`src/rtl/fifo_burst_wr.sv`:
```
// Write-side burst controller: after almost-empty and a settle delay, writes an incrementing pattern until almost-full/full.
// Latency: first write SETTLE_CYC+5 edges after almost_empty rises; one extra write lands after almost_full rises.
// Backpressure: almost_full or full ends the burst; a write issued while full sets the sticky ovf_err flag.
module fifo_burst_wr #(
  parameter int DATA_W     = 8,
  parameter int SETTLE_CYC = 10
) (
  input  logic              clk,
  input  logic              rst,
  input  logic              almost_empty,
  input  logic              almost_full,
  input  logic              full,
  output logic              fifo_wr_en,
  output logic [DATA_W-1:0] fifo_din,
  output logic [15:0]       burst_cnt,
  output logic              busy,
  output logic              ovf_err
);

  // Sized so the counter can hold SETTLE_CYC even when it is 0.
  localparam int CNT_W = $clog2(SETTLE_CYC + 2);

  typedef enum logic [1:0] {
    ST_IDLE   = 2'd0,
    ST_SETTLE = 2'd1,
    ST_WRITE  = 2'd2
  } state_t;

  state_t              state_q, state_d;
  logic [CNT_W-1:0]    dly_cnt_q, dly_cnt_d;
  logic                wrote_q, wrote_d;
  logic                wr_en_q, wr_en_d;
  logic [DATA_W-1:0]   din_q, din_d;
  logic [15:0]         burst_q, burst_d;
  logic                ovf_q, ovf_d;
  logic                ae_d0_q, ae_syn_q;

  // Two-flop synchroniser: almost_empty comes from the FIFO read domain.
  always_ff @(posedge clk) begin
    if (rst) begin
      ae_d0_q  <= 1'b0;
      ae_syn_q <= 1'b0;
    end else begin
      ae_d0_q  <= almost_empty;
      ae_syn_q <= ae_d0_q;
    end
  end

  // Next-state logic: FSM, settle counter, burst bookkeeping, data pattern and overflow flag.
  always_comb begin
    state_d   = state_q;
    dly_cnt_d = dly_cnt_q;
    wrote_d   = wrote_q;
    wr_en_d   = 1'b0;
    burst_d   = burst_q;
    // The word on fifo_din is consumed whenever wr_en is high, so advance after every write.
    din_d     = wr_en_q ? din_q + 1'b1 : din_q;
    ovf_d     = ovf_q | (wr_en_q & full);

    unique case (state_q)
      ST_IDLE: begin
        if (ae_syn_q) begin
          state_d   = ST_SETTLE;
          dly_cnt_d = '0;
          wrote_d   = 1'b0;
        end
      end
      ST_SETTLE: begin
        // Gives the FIFO status flags time to reflect the drained state.
        if (dly_cnt_q == CNT_W'(SETTLE_CYC)) begin
          dly_cnt_d = '0;
          state_d   = ST_WRITE;
        end else begin
          dly_cnt_d = dly_cnt_q + 1'b1;
        end
      end
      ST_WRITE: begin
        if (almost_full || full) begin
          state_d = ST_IDLE;
          // Bursts that never issued a write are not counted.
          if (wrote_q) begin
            burst_d = burst_q + 16'd1;
          end
        end else begin
          wr_en_d = 1'b1;
          wrote_d = 1'b1;
        end
      end
      default: begin
        state_d   = ST_IDLE;
        dly_cnt_d = '0;
      end
    endcase
  end

  // State and output registers; reset overrides everything.
  always_ff @(posedge clk) begin
    if (rst) begin
      state_q   <= ST_IDLE;
      dly_cnt_q <= '0;
      wrote_q   <= 1'b0;
      wr_en_q   <= 1'b0;
      din_q     <= '0;
      burst_q   <= '0;
      ovf_q     <= 1'b0;
    end else begin
      state_q   <= state_d;
      dly_cnt_q <= dly_cnt_d;
      wrote_q   <= wrote_d;
      wr_en_q   <= wr_en_d;
      din_q     <= din_d;
      burst_q   <= burst_d;
      ovf_q     <= ovf_d;
    end
  end

  // Output decode.
  always_comb begin
    fifo_wr_en = wr_en_q;
    fifo_din   = din_q;
    burst_cnt  = burst_q;
    ovf_err    = ovf_q;
    busy       = (state_q != ST_IDLE);
  end

endmodule

```
`config.mk`:
```
export PLATFORM = asap7
export DESIGN_NAME = fifo_burst_wr
export DESIGN_NICKNAME = d
export VERILOG_FILES = /design/src/rtl/fifo_burst_wr.sv
export SDC_FILE = /design/constraint.sdc
export NUM_CORES = 1
export LEC_CHECK = 0
export BUFFER_PORTS_ARGS = -buffer_cell BUFx2_ASAP7_75t_R
export CORE_MARGIN = 2.5
export CORE_UTILIZATION = 61
export CORNER = WC
export CTS_CLUSTER_SIZE = 40
export DETAILED_ROUTE_END_ITERATION = 12
export PLACE_DENSITY = 0.86
export SLEW_MARGIN = 20
export SYNTH_ARGS = -nofsm -noshare
export SYNTH_HDL_FRONTEND = slang
export SYNTH_SLANG_ARGS = --single-unit
```
`constraint.sdc`:
```
# times in ps, capacitances in fF
create_clock -name clk -period 947 [get_ports clk]
set_clock_uncertainty 5 [all_clocks]
set_input_delay 189.4 -clock clk [delete_from_list [all_inputs] [get_ports clk]]
set_output_delay 189.4 -clock clk [all_outputs]
set_load 5 [all_outputs]
```
# After elaboration in Yosys (flattened, before gate mapping)

Cells that the tools add are included.

$add $sub $neg: 3
Equality and inequality tests: 7
Multiplexer cells: 11
Bitwise gates (word level): 3
Reduce and logical (&&, ||, !) cells: 9

Operator list:

| cell                  | number |
|---|---|
| $add 16x1->16 const B | 1 |
| $pmux 4 s3            | 1 |
| $reduce_and 3->1      | 3 |
| $add 8x1->8 const B   | 1 |
| $mux 4                | 2 |
| $ne 2x2->1 const B    | 4 |
| $mux 2                | 3 |
| $pmux 2 s3            | 1 |
| $add 4x1->4 const B   | 1 |
| $eq 4x4->1 const B    | 1 |
| $reduce_bool 2->1     | 2 |
| $mux 1                | 3 |
| $eq 2x1->1 const B    | 1 |
| $eq 2x2->1 const B    | 1 |
| $logic_not 2->1       | 1 |
| $pmux 1 s2            | 1 |
| $reduce_and 2->1      | 1 |
| $reduce_or 2->1       | 1 |
| $and 1x1->1           | 1 |
| $logic_or 1x1->1      | 1 |
| $not 1->1             | 1 |
| $or 1x1->1            | 1 |

Register bits: 35

# Logic depth before layout (Yosys ltp)

Gate-level depths: netlist of the first run.

Depth after elaboration: 3
Gate-level depth with buffers: 6

# Worst setup path after synthesis of the first run

No wires, ideal clock.

Path kind: input-to-reg
Start point: input port almost_full
End point: register burst_q[12] (netlist: burst_cnt[12])
Setup time: 30.0 ps
Arrival: 427.9 ps
Required time: 912.0 ps
Slack: 484.2 ps
Stages on the path: 5
Path buffers: 1
Path through: NOR2x1 > OR5x2 > BUFx6f > OR5x1 > OAI21x1

Longest elaborated chain between the ends: 2

Ends and longest elaborated chain:

| item                              | line | RTL |
|---|---|---|
| start, declared                   | 11   | `input logic almost_full,` |
| $logic_or 1x1->1                  | 78   | `if (almost_full \|\| full) begin` |
| $reduce_and 3->1 (no source line) | -    |  |
| end signal, assigned              | 112  | `burst_q <= burst_d;` |
| end, declared                     | 34   | `logic [15:0] burst_q, burst_d;` |

No other way between the ends.
A chain may end at the register's enable or synchronous reset.

# Worst setup path after layout of the first run

Start point: register state_q[0]
End point: output port busy

Longest elaborated chain between the ends: 1

Ends and longest elaborated chain:

| item                   | line | RTL |
|---|---|---|
| start, declared        | 29   | `state_t state_q, state_d;` |
| start signal, assigned | 107  | `state_q <= state_d;` |
| $reduce_bool 2->1      | 123  | `busy = (state_q != ST_IDLE);` |
| end, declared          | 16   | `output logic busy,` |

No other way between the ends.

==> summary.txt, run 1 <==
Clocking
  • Num CTS Buffers: 5
  • CTS tree: done
  • Clock sink total: 35
  • Post-CTS setup buffers: 0
  • H-tree depth: 2
  • Post-CTS Hold Fix Bufs: 0
  • Worst-Skew Late Latency: 78 ps
  • CTS Buffer Depth: 2
  • Root buffer selected by CTS: BUFx2
  • Cts repair resizes: 0
  • Clock-pin slew on the worst setup and hold paths: 49 ps

Synthesis
  • Synth Cell Area: 25.5 um^2
  • Gate Count Post-Synth: 201
  • Synth warn: 1
  • #FFs+latches synth: 35
  • Syn_area_per_cell: 0.127 um^2
  • Post-synthesis sequential area ratio: 40.0%
  • Synth cell types: 27
  • Post-synth net total: 206

Route
  • DR vias/cell: 6.51
  • DR pass1 iterations: 2
  • Wirelength per Cell: 1.67 um
  • WL M3: 221 um
  • Total Wirelength: 463 um
  • Post-route M2 wirelength: 173 um
  • Detail Route M4 WL: 50 um
  • Post-DRT Antenna Nets: 0
  • Iteration-0 DRC Markers: 71
  • Via count: 1810
  • DRC: 0

Die
  • Initial core utilization: 64.4%
  • # rows: 23
  • # IOs: 32
  • Die ar.: 131 um^2
  • Die width: 11.5 um
  • Core Area: 39.6 um^2
  • Die H: 11.5 um

Global route
  • First-pass GRT wire length: 734 um
  • Vias in the first global route: 1594
  • Total track usage: 4.26%
  • Grt total ovfl: 0
  • Largest net degree at the start of global routing: 25

Worst setup path
  • Worst EP required: 753 ps
  • Worst setup EP type: output port
  • CP Data Arrival Time: 298 ps
  • Critical path launch point type: flop
  • Slowest library cell on the worst path: DFFHQNx1
  • Max FO, Critical Path: 8
  • Critical path class: reg2out
  • CP max stage delay: 126 ps
  • FF-to-FF setup slack: 488 ps
  • CP cell instances: NAND2x1 -> BUFx2

Timing
  • Slew HR: 57.0%
  • Setup slack after layout: 455 ps
  • Fin crit share: 52.0%
  • RSZ-0062 raised after global routing: false
  • WHS: 64.1 ps
  • Final setup vio count: 0
  • Final hold violations: 0
  • Crit path time final: 492 ps
  • Worst-margin pin slew: 138 ps
  • F_max: 2030 MHz
  • Setup total negative slack: 0 ps
  • Pins Over Slew Limit: 0

Worst hold path
  • Worst Hold Class: reg2reg

Finish
  • Antenna Cells: 0
  • Storage cell area: 10.2 um^2
  • Final Core Density: 73.4%
  • Layout cell share with drive strength beyond 1: 32.3%
  • # fillers: 214
  • Fin nets: 236
  • P&R area growth vs syn: 14.0%
  • Multi-input logic area: 12.9 um^2

Pwr
  • VDD IR max: 782 uV
  • LEAKAGE: 380 nW
  • Power Dens Cells: 1950 nW/um^2

Flow run
  • Max Cap Viol: 0

Placed design
  • Placer Congestion: 0.491
  • DP HPWL: 360 um
  • Port bufs: 31
  • Place WS: 406 ps

Outcome
  • Status: finished, final reports clean
==> cells in the final DEF (no fill, tap or decap), drive strengths merged <==
cell	count
NOR3	7
OR5	7
AOI21	5
AO31	3
DFFHQN	35
NAND2	7
AO32	1
OAI21	5
XNOR2	3
AND2	8
XOR2	1
OR2	9
NOR2	13
AND4	3
OR4	8
AND3	14
OR3	10
OA21	5
AND5	3
BUF	41
OA211	1
INV	33
AO21	10
==> flip-flops by register name, summed over array words and instances (netlist names) <==
signal / count
state_q: 2
ae_d0_q: 1
dly_cnt_q: 4
burst_cnt: 16
ae_syn_q: 1
fifo_din: 8
wrote_q: 1
fifo_wr_en: 1
ovf_err: 1
==> path summary, 6_finish.rpt <==
kind | from | end | cells after the start
setup / recovery | state_q[0] | busy | 2
hold / removal | ae_d0_q | ae_syn_q | 1
setup reg to reg | burst_cnt[2] | burst_cnt[13] | 4
hold reg to reg | ae_d0_q | ae_syn_q | 1
==> logic make-up (layout without fill, tap and decap cells) <==
logic type,count (synthesis),count (layout),share of synthesized area (%)
simple gates,89,89,34.6
xor+xnor,4,4,2.52
buf+inv,43,74,9.21
compound gates,30,30,13.7
flops,35,35,40.0
==> where the power goes <==
| group | internal [W] | switching [W] | leakage, nW |
|---|---|---|---|
| clock network | 0.00000799 | 0.0000112 | 9.43 |
| registers | 0.0000344 | 0.000000306 | 88.4 |
| logic | 0.000000988 | 0.00000145 | 282 |
==> worst max-delay path: cells and delay by family (launching register included) <==
kind / cells / cell delay (ps)
DFF: 1 / 126
buffers and inverters: 1 / 51
and+or+nand+nor: 1 / 42
==> metal layers <==
| metal | up-vias | track usage (%) | share of wire [%] |
|---|---|---|---|
| M1 | 738 | - | - |
| M3 | 87 | 7.98 | 48 |
| M7 | - | 0 | 0 |
| M6 | 0 | 0 | 0 |
| M5 | 0 | 1.65 | 3.9 |
| M2 | 958 | 8.65 | 37 |
| M4 | 27 | 2.57 | 11 |
==> per-stage QoR <==
step / total power, W / area, um^2 / cells
global placement: 0.0000388 / 28.2 / 268
global route: 0.0000581 / 29.1 / 278
detailed placement: 0.0000389 / 28.2 / 268
finish: 0.0000567 / 29.1 / 278
CTS: 0.0000566 / 28.9 / 276
floorplan: 0.0000386 / 25.5 / 201
==> synthesized netlist by cell type (all sizes together) <==
cell,instances,area share (%)
AND4,3,1.2
NOR3,7,4.4
AND2,8,2.7
OR3,10,3.4
AO21,10,3.4
BUF,10,3.5
OR5,7,3.4
OA21,5,2.0
AO32,1,0.46
INV,33,5.7
OR4,8,3.2
NOR2,13,4.5
OR2,9,3.1
DFFHQN,35,40
OAI21,5,2.3
OA211,1,0.46
AND3,14,4.8
AO31,3,2.7
AND5,3,1.4
XNOR2,3,1.9
NAND2,7,2.4
AOI21,5,2.3
XOR2,1,0.63
==> area by class of cell <==
cell class | instances | share of cell area [%]
multi-input combinational | 123 | 44.5
clock buffer | 8 | 2.31
inverter | 33 | 4.97
tap | 46 | 4.62
sequential | 35 | 35.1
timing repair buffer | 33 | 8.48
Note: power is estimated with default switching activity, not from simulation.
==> run 2: changes to the inputs <==
- ABC_AREA: unset -> 1
- CORE_UTILIZATION: 61 -> 57
- PLACE_DENSITY: 0.86 -> 0.81
- clock period: 947 -> 500 ps (I/O delays scaled with it)
==> run 2 against run 1 <==
Against the previous run: combinational power rose by 140%; global-route usage fell by 0.34 points; critical path type unchanged; sequential share of layout area fell by 2.3 points.
==> summary.txt, run 2 <==
Die
  • Die ar.: 142 um^2
  • Die H: 11.9 um
  • Initial core utilization: 61.7%
  • Die width: 11.9 um
  • # rows: 24
  • Core Area: 44.4 um^2
  • # IOs: 32

Pwr
  • Internal power: 0.0000780 W
  • Gate power share: 6.4%
  • Psw: 0.0000245 W
  • Clk pwr share: 29.6%
  • LEAKAGE: 391 nW
  • VDD IR max: 957 uV
  • Power Dens Cells: 3310 nW/um^2
  • Sw Ratio: 23.8%
  • Flop pwr share: 64.0%

Worst setup path
  • Worst setup EP type: output port
  • Critical path class: reg2out
  • Worst EP required: 395 ps
  • Max FO, Critical Path: 4
  • CP Data Arrival Time: 305 ps
  • Critical path launch point type: flop

Clocking
  • Root buffer selected by CTS: BUFx2
  • Clock sink total: 35
  • H-tree depth: 2
  • Clock-pin slew on the worst setup and hold paths: 49 ps
  • CTS Buffer Depth: 2
  • Post-CTS Hold Fix Bufs: 0
  • Cts repair resizes: 0
  • Num CTS Buffers: 5
  • Worst-Skew Late Latency: 76 ps
  • CTS tree: done
  • Post-CTS setup buffers: 0

Global route
  • First-pass GRT wire length: 702 um
  • Grt total ovfl: 0
  • GR Util M2: 7.37%
  • GR Util M3: 7.30%
  • Vias in the first global route: 1649
  • GR peak layer: M2
  • Largest net degree at the start of global routing: 16
  • M4 Use GR: 3.12%
  • Total track usage: 3.92%

Finish
  • Antenna Cells: 0
  • # fillers: 249
  • Max FFs per register: 16
  • Multi-input logic area: 14.7 um^2
  • Layout cell share with drive strength beyond 1: 34.5%
  • Storage cell area: 10.2 um^2
  • Fin nets: 260
  • Final Core Density: 70.0%
  • P&R area growth vs syn: 13.5%
  • Highest-count cells in the layout ignoring fill and taps: BUFx2, INVx1, DFFHQNx1
  • Most common cell after layout, fill and taps aside: BUFx2

Synthesis
  • Area leader, netlist: DFFHQNx1
  • Area share of the leading cell type in the synthesized netlist: 37.2%
  • Top_reg_cell synth: DFFHQNx1
  • #FFs+latches synth: 35
  • Gate Count Post-Synth: 221
  • Synth cell types: 25
  • Post-synth net total: 226
  • Post-synthesis sequential area ratio: 37.2%
  • Top post-synthesis cells by area: DFFHQNx1, NOR2x1, NAND2x1
  • Ys async rst share: 0%
  • Synth warn: 1
  • Commonest cells in the netlist: DFFHQNx1, INVx1, NOR2x1
  • Synth Cell Area: 27.4 um^2
  • Syn_area_per_cell: 0.124 um^2

Timing
  • Pins Over Slew Limit: 0
  • F_max: 2440 MHz
  • Slew HR: 55.6%
  • Final hold violations: 0
  • Worst-margin pin slew: 142 ps
  • Crit path time final: 410 ps
  • Fin crit share: 82.1%
  • Setup total negative slack: 0 ps
  • RSZ-0062 raised after global routing: false
  • Final setup vio count: 0

Placed design
  • Placer Congestion: 0.518
  • DP HPWL: 355 um
  • Port bufs: 31

Route
  • Total Wirelength: 430 um
  • DR pass1 iterations: 2
  • DRC: 0
  • DR vias/cell: 5.55
  • Post-DRT Antenna Nets: 0
  • Iteration-0 DRC Markers: 30
  • Via count: 1683
  • Wirelength per Cell: 1.42 um

Worst hold path
  • Worst Hold Class: in2reg

Outcome
  • Status: finished, final reports clean

Flow run
  • Max Cap Viol: 0
-- run 2: layout make-up --
cell class	instances	share of cell area (%)
tap	48	4.50
clock buffer	6	1.41
multi-input combinational	139	47.2
sequential	35	32.8
timing repair buffer	33	7.78
inverter	41	6.09
clock inverter	1	0.234
-- run 2: cells by family (layout without fill, tap and decap cells) --
family / Yosys count / in the layout / share of synthesized area [%]
and+or+nand+nor: 103 / 103 / 38.6
buffers and inverters: 47 / 81 / 9.26
AOI/OAI and AO/OA: 34 / 34 / 13.8
xor gates and xnor gates: 2 / 2 / 1.17
DFF: 35 / 35 / 37.2
-- run 2: routing by layer --
layer  vias to the layer above  routed length [um]  share of wire, %
M6                           0                   0                 0
M4                          21                  55                13
M5                           0                  18               4.2
M7                           -                   0                 0
M2                         865                 163                38
M1                         735                   -                 -
M3                          62                 192                45
-- run 2: path summary, 6_finish.rpt --
check	from	to	slack, ps	cells after the start
setup / recovery	state_q[0]	busy	90	2
setup reg to reg	state_q[0]	burst_cnt[6]	123	5
hold / removal	almost_empty	ae_d0_q	43	2
hold reg to reg	ae_d0_q	ae_syn_q	61	1
-- run 2: per-stage QoR --
step                hold WS [ps]  setup WS, ps  instances  total power, W  area [um^2]
floorplan                   66.1           163        221       0.0000743         27.4
detailed placement          68.4           125        296       0.0000754         30.6
global route                35.9          78.7        303        0.000106         31.1
global placement            67.2           127        296       0.0000753         30.6
finish                      43.3          89.5        303        0.000103         31.1
CTS                         40.4          84.5        303        0.000104         31.1
-- run 2: critical path: stages, from the launching register on --
cell	delay, ps
DFFHQNx1	118
NAND2x1	55
BUFx2	55
-- run 2: power groups by stage --
stage	Clock, W	Combinational [W]	Sequential [W]
3_3_place_gp	0	0.00000659	0.0000687
2_1_floorplan	0	0.00000559	0.0000687
4_1_cts	0.0000311	0.00000664	0.0000659
6_report	0.0000304	0.00000659	0.0000659
5_1_grt	0.0000331	0.00000692	0.0000659
3_5_place_dp	0	0.00000662	0.0000687
==> run 3: changes to the inputs <==
- CORE_UTILIZATION: 57 -> 51
- PLACE_DENSITY: 0.81 -> 0.77
- clock period: 500 -> 370 ps (I/O delays scaled with it)
==> run 3 against run 2 <==
Against the previous run: clock power up 77%; worst setup slack got worse by 73 ps; total power grew 49%; first-iteration DRC count decreased by 3.3%; core utilization is 7.0 points lower; count of clock-buffer cells in the layout rose by 1; sequential power is 35% higher; non-clock buffer count is 6 higher; hold slack got worse by 29 ps; critical path type is now reg2reg; critical endpoint is now burst_cnt[11].
==> summary.txt, run 3 (same netlist as run 2, synthesis figures left out) <==
Outcome
  • Status: finished, final reports clean

Worst hold path
  • Worst Hold Class: in2reg

Worst setup path
  • Setup crit start: state_q[1]
  • CP cell instances: INVx3 -> NAND2x2 -> NOR2x2 -> BUFx6f -> NAND3x1 -> AND2x4 -> NOR2x2
  • Critical path launch point type: flop
  • Cell family with most CP delay: simple AND/OR/NAND/NOR gates
  • Worst Setup EP: burst_cnt[11]
  • Worst EP required: 419 ps
  • CP Data Arrival Time: 403 ps
  • Instance count on the critical path: 7
  • Max FO, Critical Path: 11
  • WP buf/inv: 2
  • Cell mode on critical path: NOR2x2
  • Worst R2R End: burst_cnt[11]
  • Worst-case reg-to-reg path depth: 7
  • Critical path class: reg2reg
  • Worst setup EP type: flop
  • CP max stage delay: 112 ps
  • FF-to-FF setup slack: 17 ps
  • Worst r2r src: state_q[1]
  • Slowest library cell on the worst path: DFFHQNx1

Finish
  • Design Area, Final: 32.2 um^2
  • Layout cell share with drive strength beyond 1: 36.6%
  • Multi-input logic area: 14.7 um^2
  • Storage cell area: 10.2 um^2
  • Most common cell after layout, fill and taps aside: BUFx2
  • Non-filler cells, final: 314
  • # fillers: 302
  • P&R area growth vs syn: 17.5%
  • Final Core Density: 62.9%
  • Antenna Cells: 0
  • Highest-count cells in the layout ignoring fill and taps: BUFx2, INVx1, DFFHQNx1
  • Max FFs per register: 16
  • Fin nets: 266

Placed design
  • Placer Congestion: 0.508
  • DP HPWL: 375 um
  • Placed inst area: 31.1 um^2
  • Place WS: 29.0 ps
  • Placed cells: 304
  • Port bufs: 31

Route
  • Iteration-0 DRC Markers: 29
  • Post-DRT Antenna Nets: 0
  • WL M3: 208 um
  • Top Layer Used: M5
  • Wirelength per Cell: 1.43 um
  • DR vias/cell: 5.54
  • Detail Route M4 WL: 49 um
  • Total Wirelength: 450 um
  • DR pass1 iterations: 2
  • Post-route M2 wirelength: 173 um
  • DRC: 0
  • Via count: 1738

Timing
  • F_max: 2830 MHz
  • Crit path time final: 353 ps
  • Fin crit share: 95.5%
  • Setup slack after layout: 16.5 ps
  • Slew HR: 68.7%
  • Pins Over Slew Limit: 0
  • Final setup vio count: 0
  • RSZ-0062 raised after global routing: false
  • Setup total negative slack: 0 ps
  • Worst-margin pin slew: 100 ps
  • Final hold violations: 0

Pwr
  • VDD IR max: 1450 uV
  • Power Dens Cells: 4760 nW/um^2
  • LEAKAGE: 418 nW

Global route
  • First-pass GRT wire length: 766 um
  • Vias in the first global route: 1698
  • Total track usage: 3.93%
  • Largest net degree at the start of global routing: 18
  • Grt total ovfl: 0

Die
  • Die ar.: 152 um^2
  • Die H: 12.3 um
  • Initial core utilization: 53.6%
  • # rows: 26
  • Die width: 12.3 um
  • # IOs: 32
  • Core Area: 51.2 um^2

Clocking
  • Num CTS Buffers: 5
  • H-tree depth: 2
  • CTS tree: done
  • Root buffer selected by CTS: BUFx2
  • Clock-pin slew on the worst setup and hold paths: 51 ps
  • Worst-Skew Late Latency: 78 ps
  • Clock sink total: 35
  • CTS Buffer Depth: 2

Flow run
  • Max Cap Viol: 0
run 3: cell types whose count changed in the layout (fill, tap and decap cells not counted), sizes merged:
cell,delta
BUF,+7
run 3: final cells by class:
cell class,instances,area share (%)
clock buffer,7,2.13
clock inverter,1,0.226
inverter,41,5.89
multi-input combinational,139,45.7
sequential,35,31.7
tap,52,4.71
timing repair buffer,39,9.64
run 3: where the power goes:
group | total [W] | switching, W | internal [W]
Sequential | 0.0000888 | 0.000000446 | 0.0000882
Clock | 0.0000538 | 0.0000294 | 0.0000244
Combinational | 0.0000106 | 0.00000585 | 0.00000448
Total | 0.000153 | 0.0000357 | 0.000117
run 3: worst reg2reg max path, stage by stage (launching register included):
cell and delay (ps):
DFFHQNx1 112, INVx3 30, NAND2x2 23, NOR2x2 32
BUFx6f 47, NAND3x1 28, AND2x4 39, NOR2x2 14
run 3: how the worst min path moves through the flow:
| stage | end | start | slack (ps) | cells past startpoint |
|---|---|---|---|---|
| finish | ae_d0_q | almost_empty | 15 | 2 |
| global route | ae_d0_q | almost_empty | 5 | 2 |
| CTS | ae_d0_q | almost_empty | 11 | 2 |
| detailed placement | ae_syn_q | ae_d0_q | 68 | 1 |
| global placement | ae_syn_q | ae_d0_q | 67 | 1 |
| floorplan | ae_syn_q | ae_d0_q | 66 | 1 |
run 3: stage by stage:
stage | hold WS, ps | power [W]
floorplan | 66.1 | 0.000100
global placement | 67.2 | 0.000102
detailed placement | 68.4 | 0.000102
CTS | 10.5 | 0.000154
global route | 4.82 | 0.000158
finish | 14.7 | 0.000153
run 3: per-layer routing:
layer  global-route usage [%]  vias up
M7                          0        -
M6                          0        0
M5                       1.67        0
M4                       2.40       22
M3                       7.30       70
M2                       7.92      898
M1                          -      748
run 3: timing repair:
item / 4_1_cts / 5_1_grt
resized for setup: 5 / 0
setup buffers: 2 / 1
setup endpoints to repair: 1 / 2
hold buffers: 0 / 0
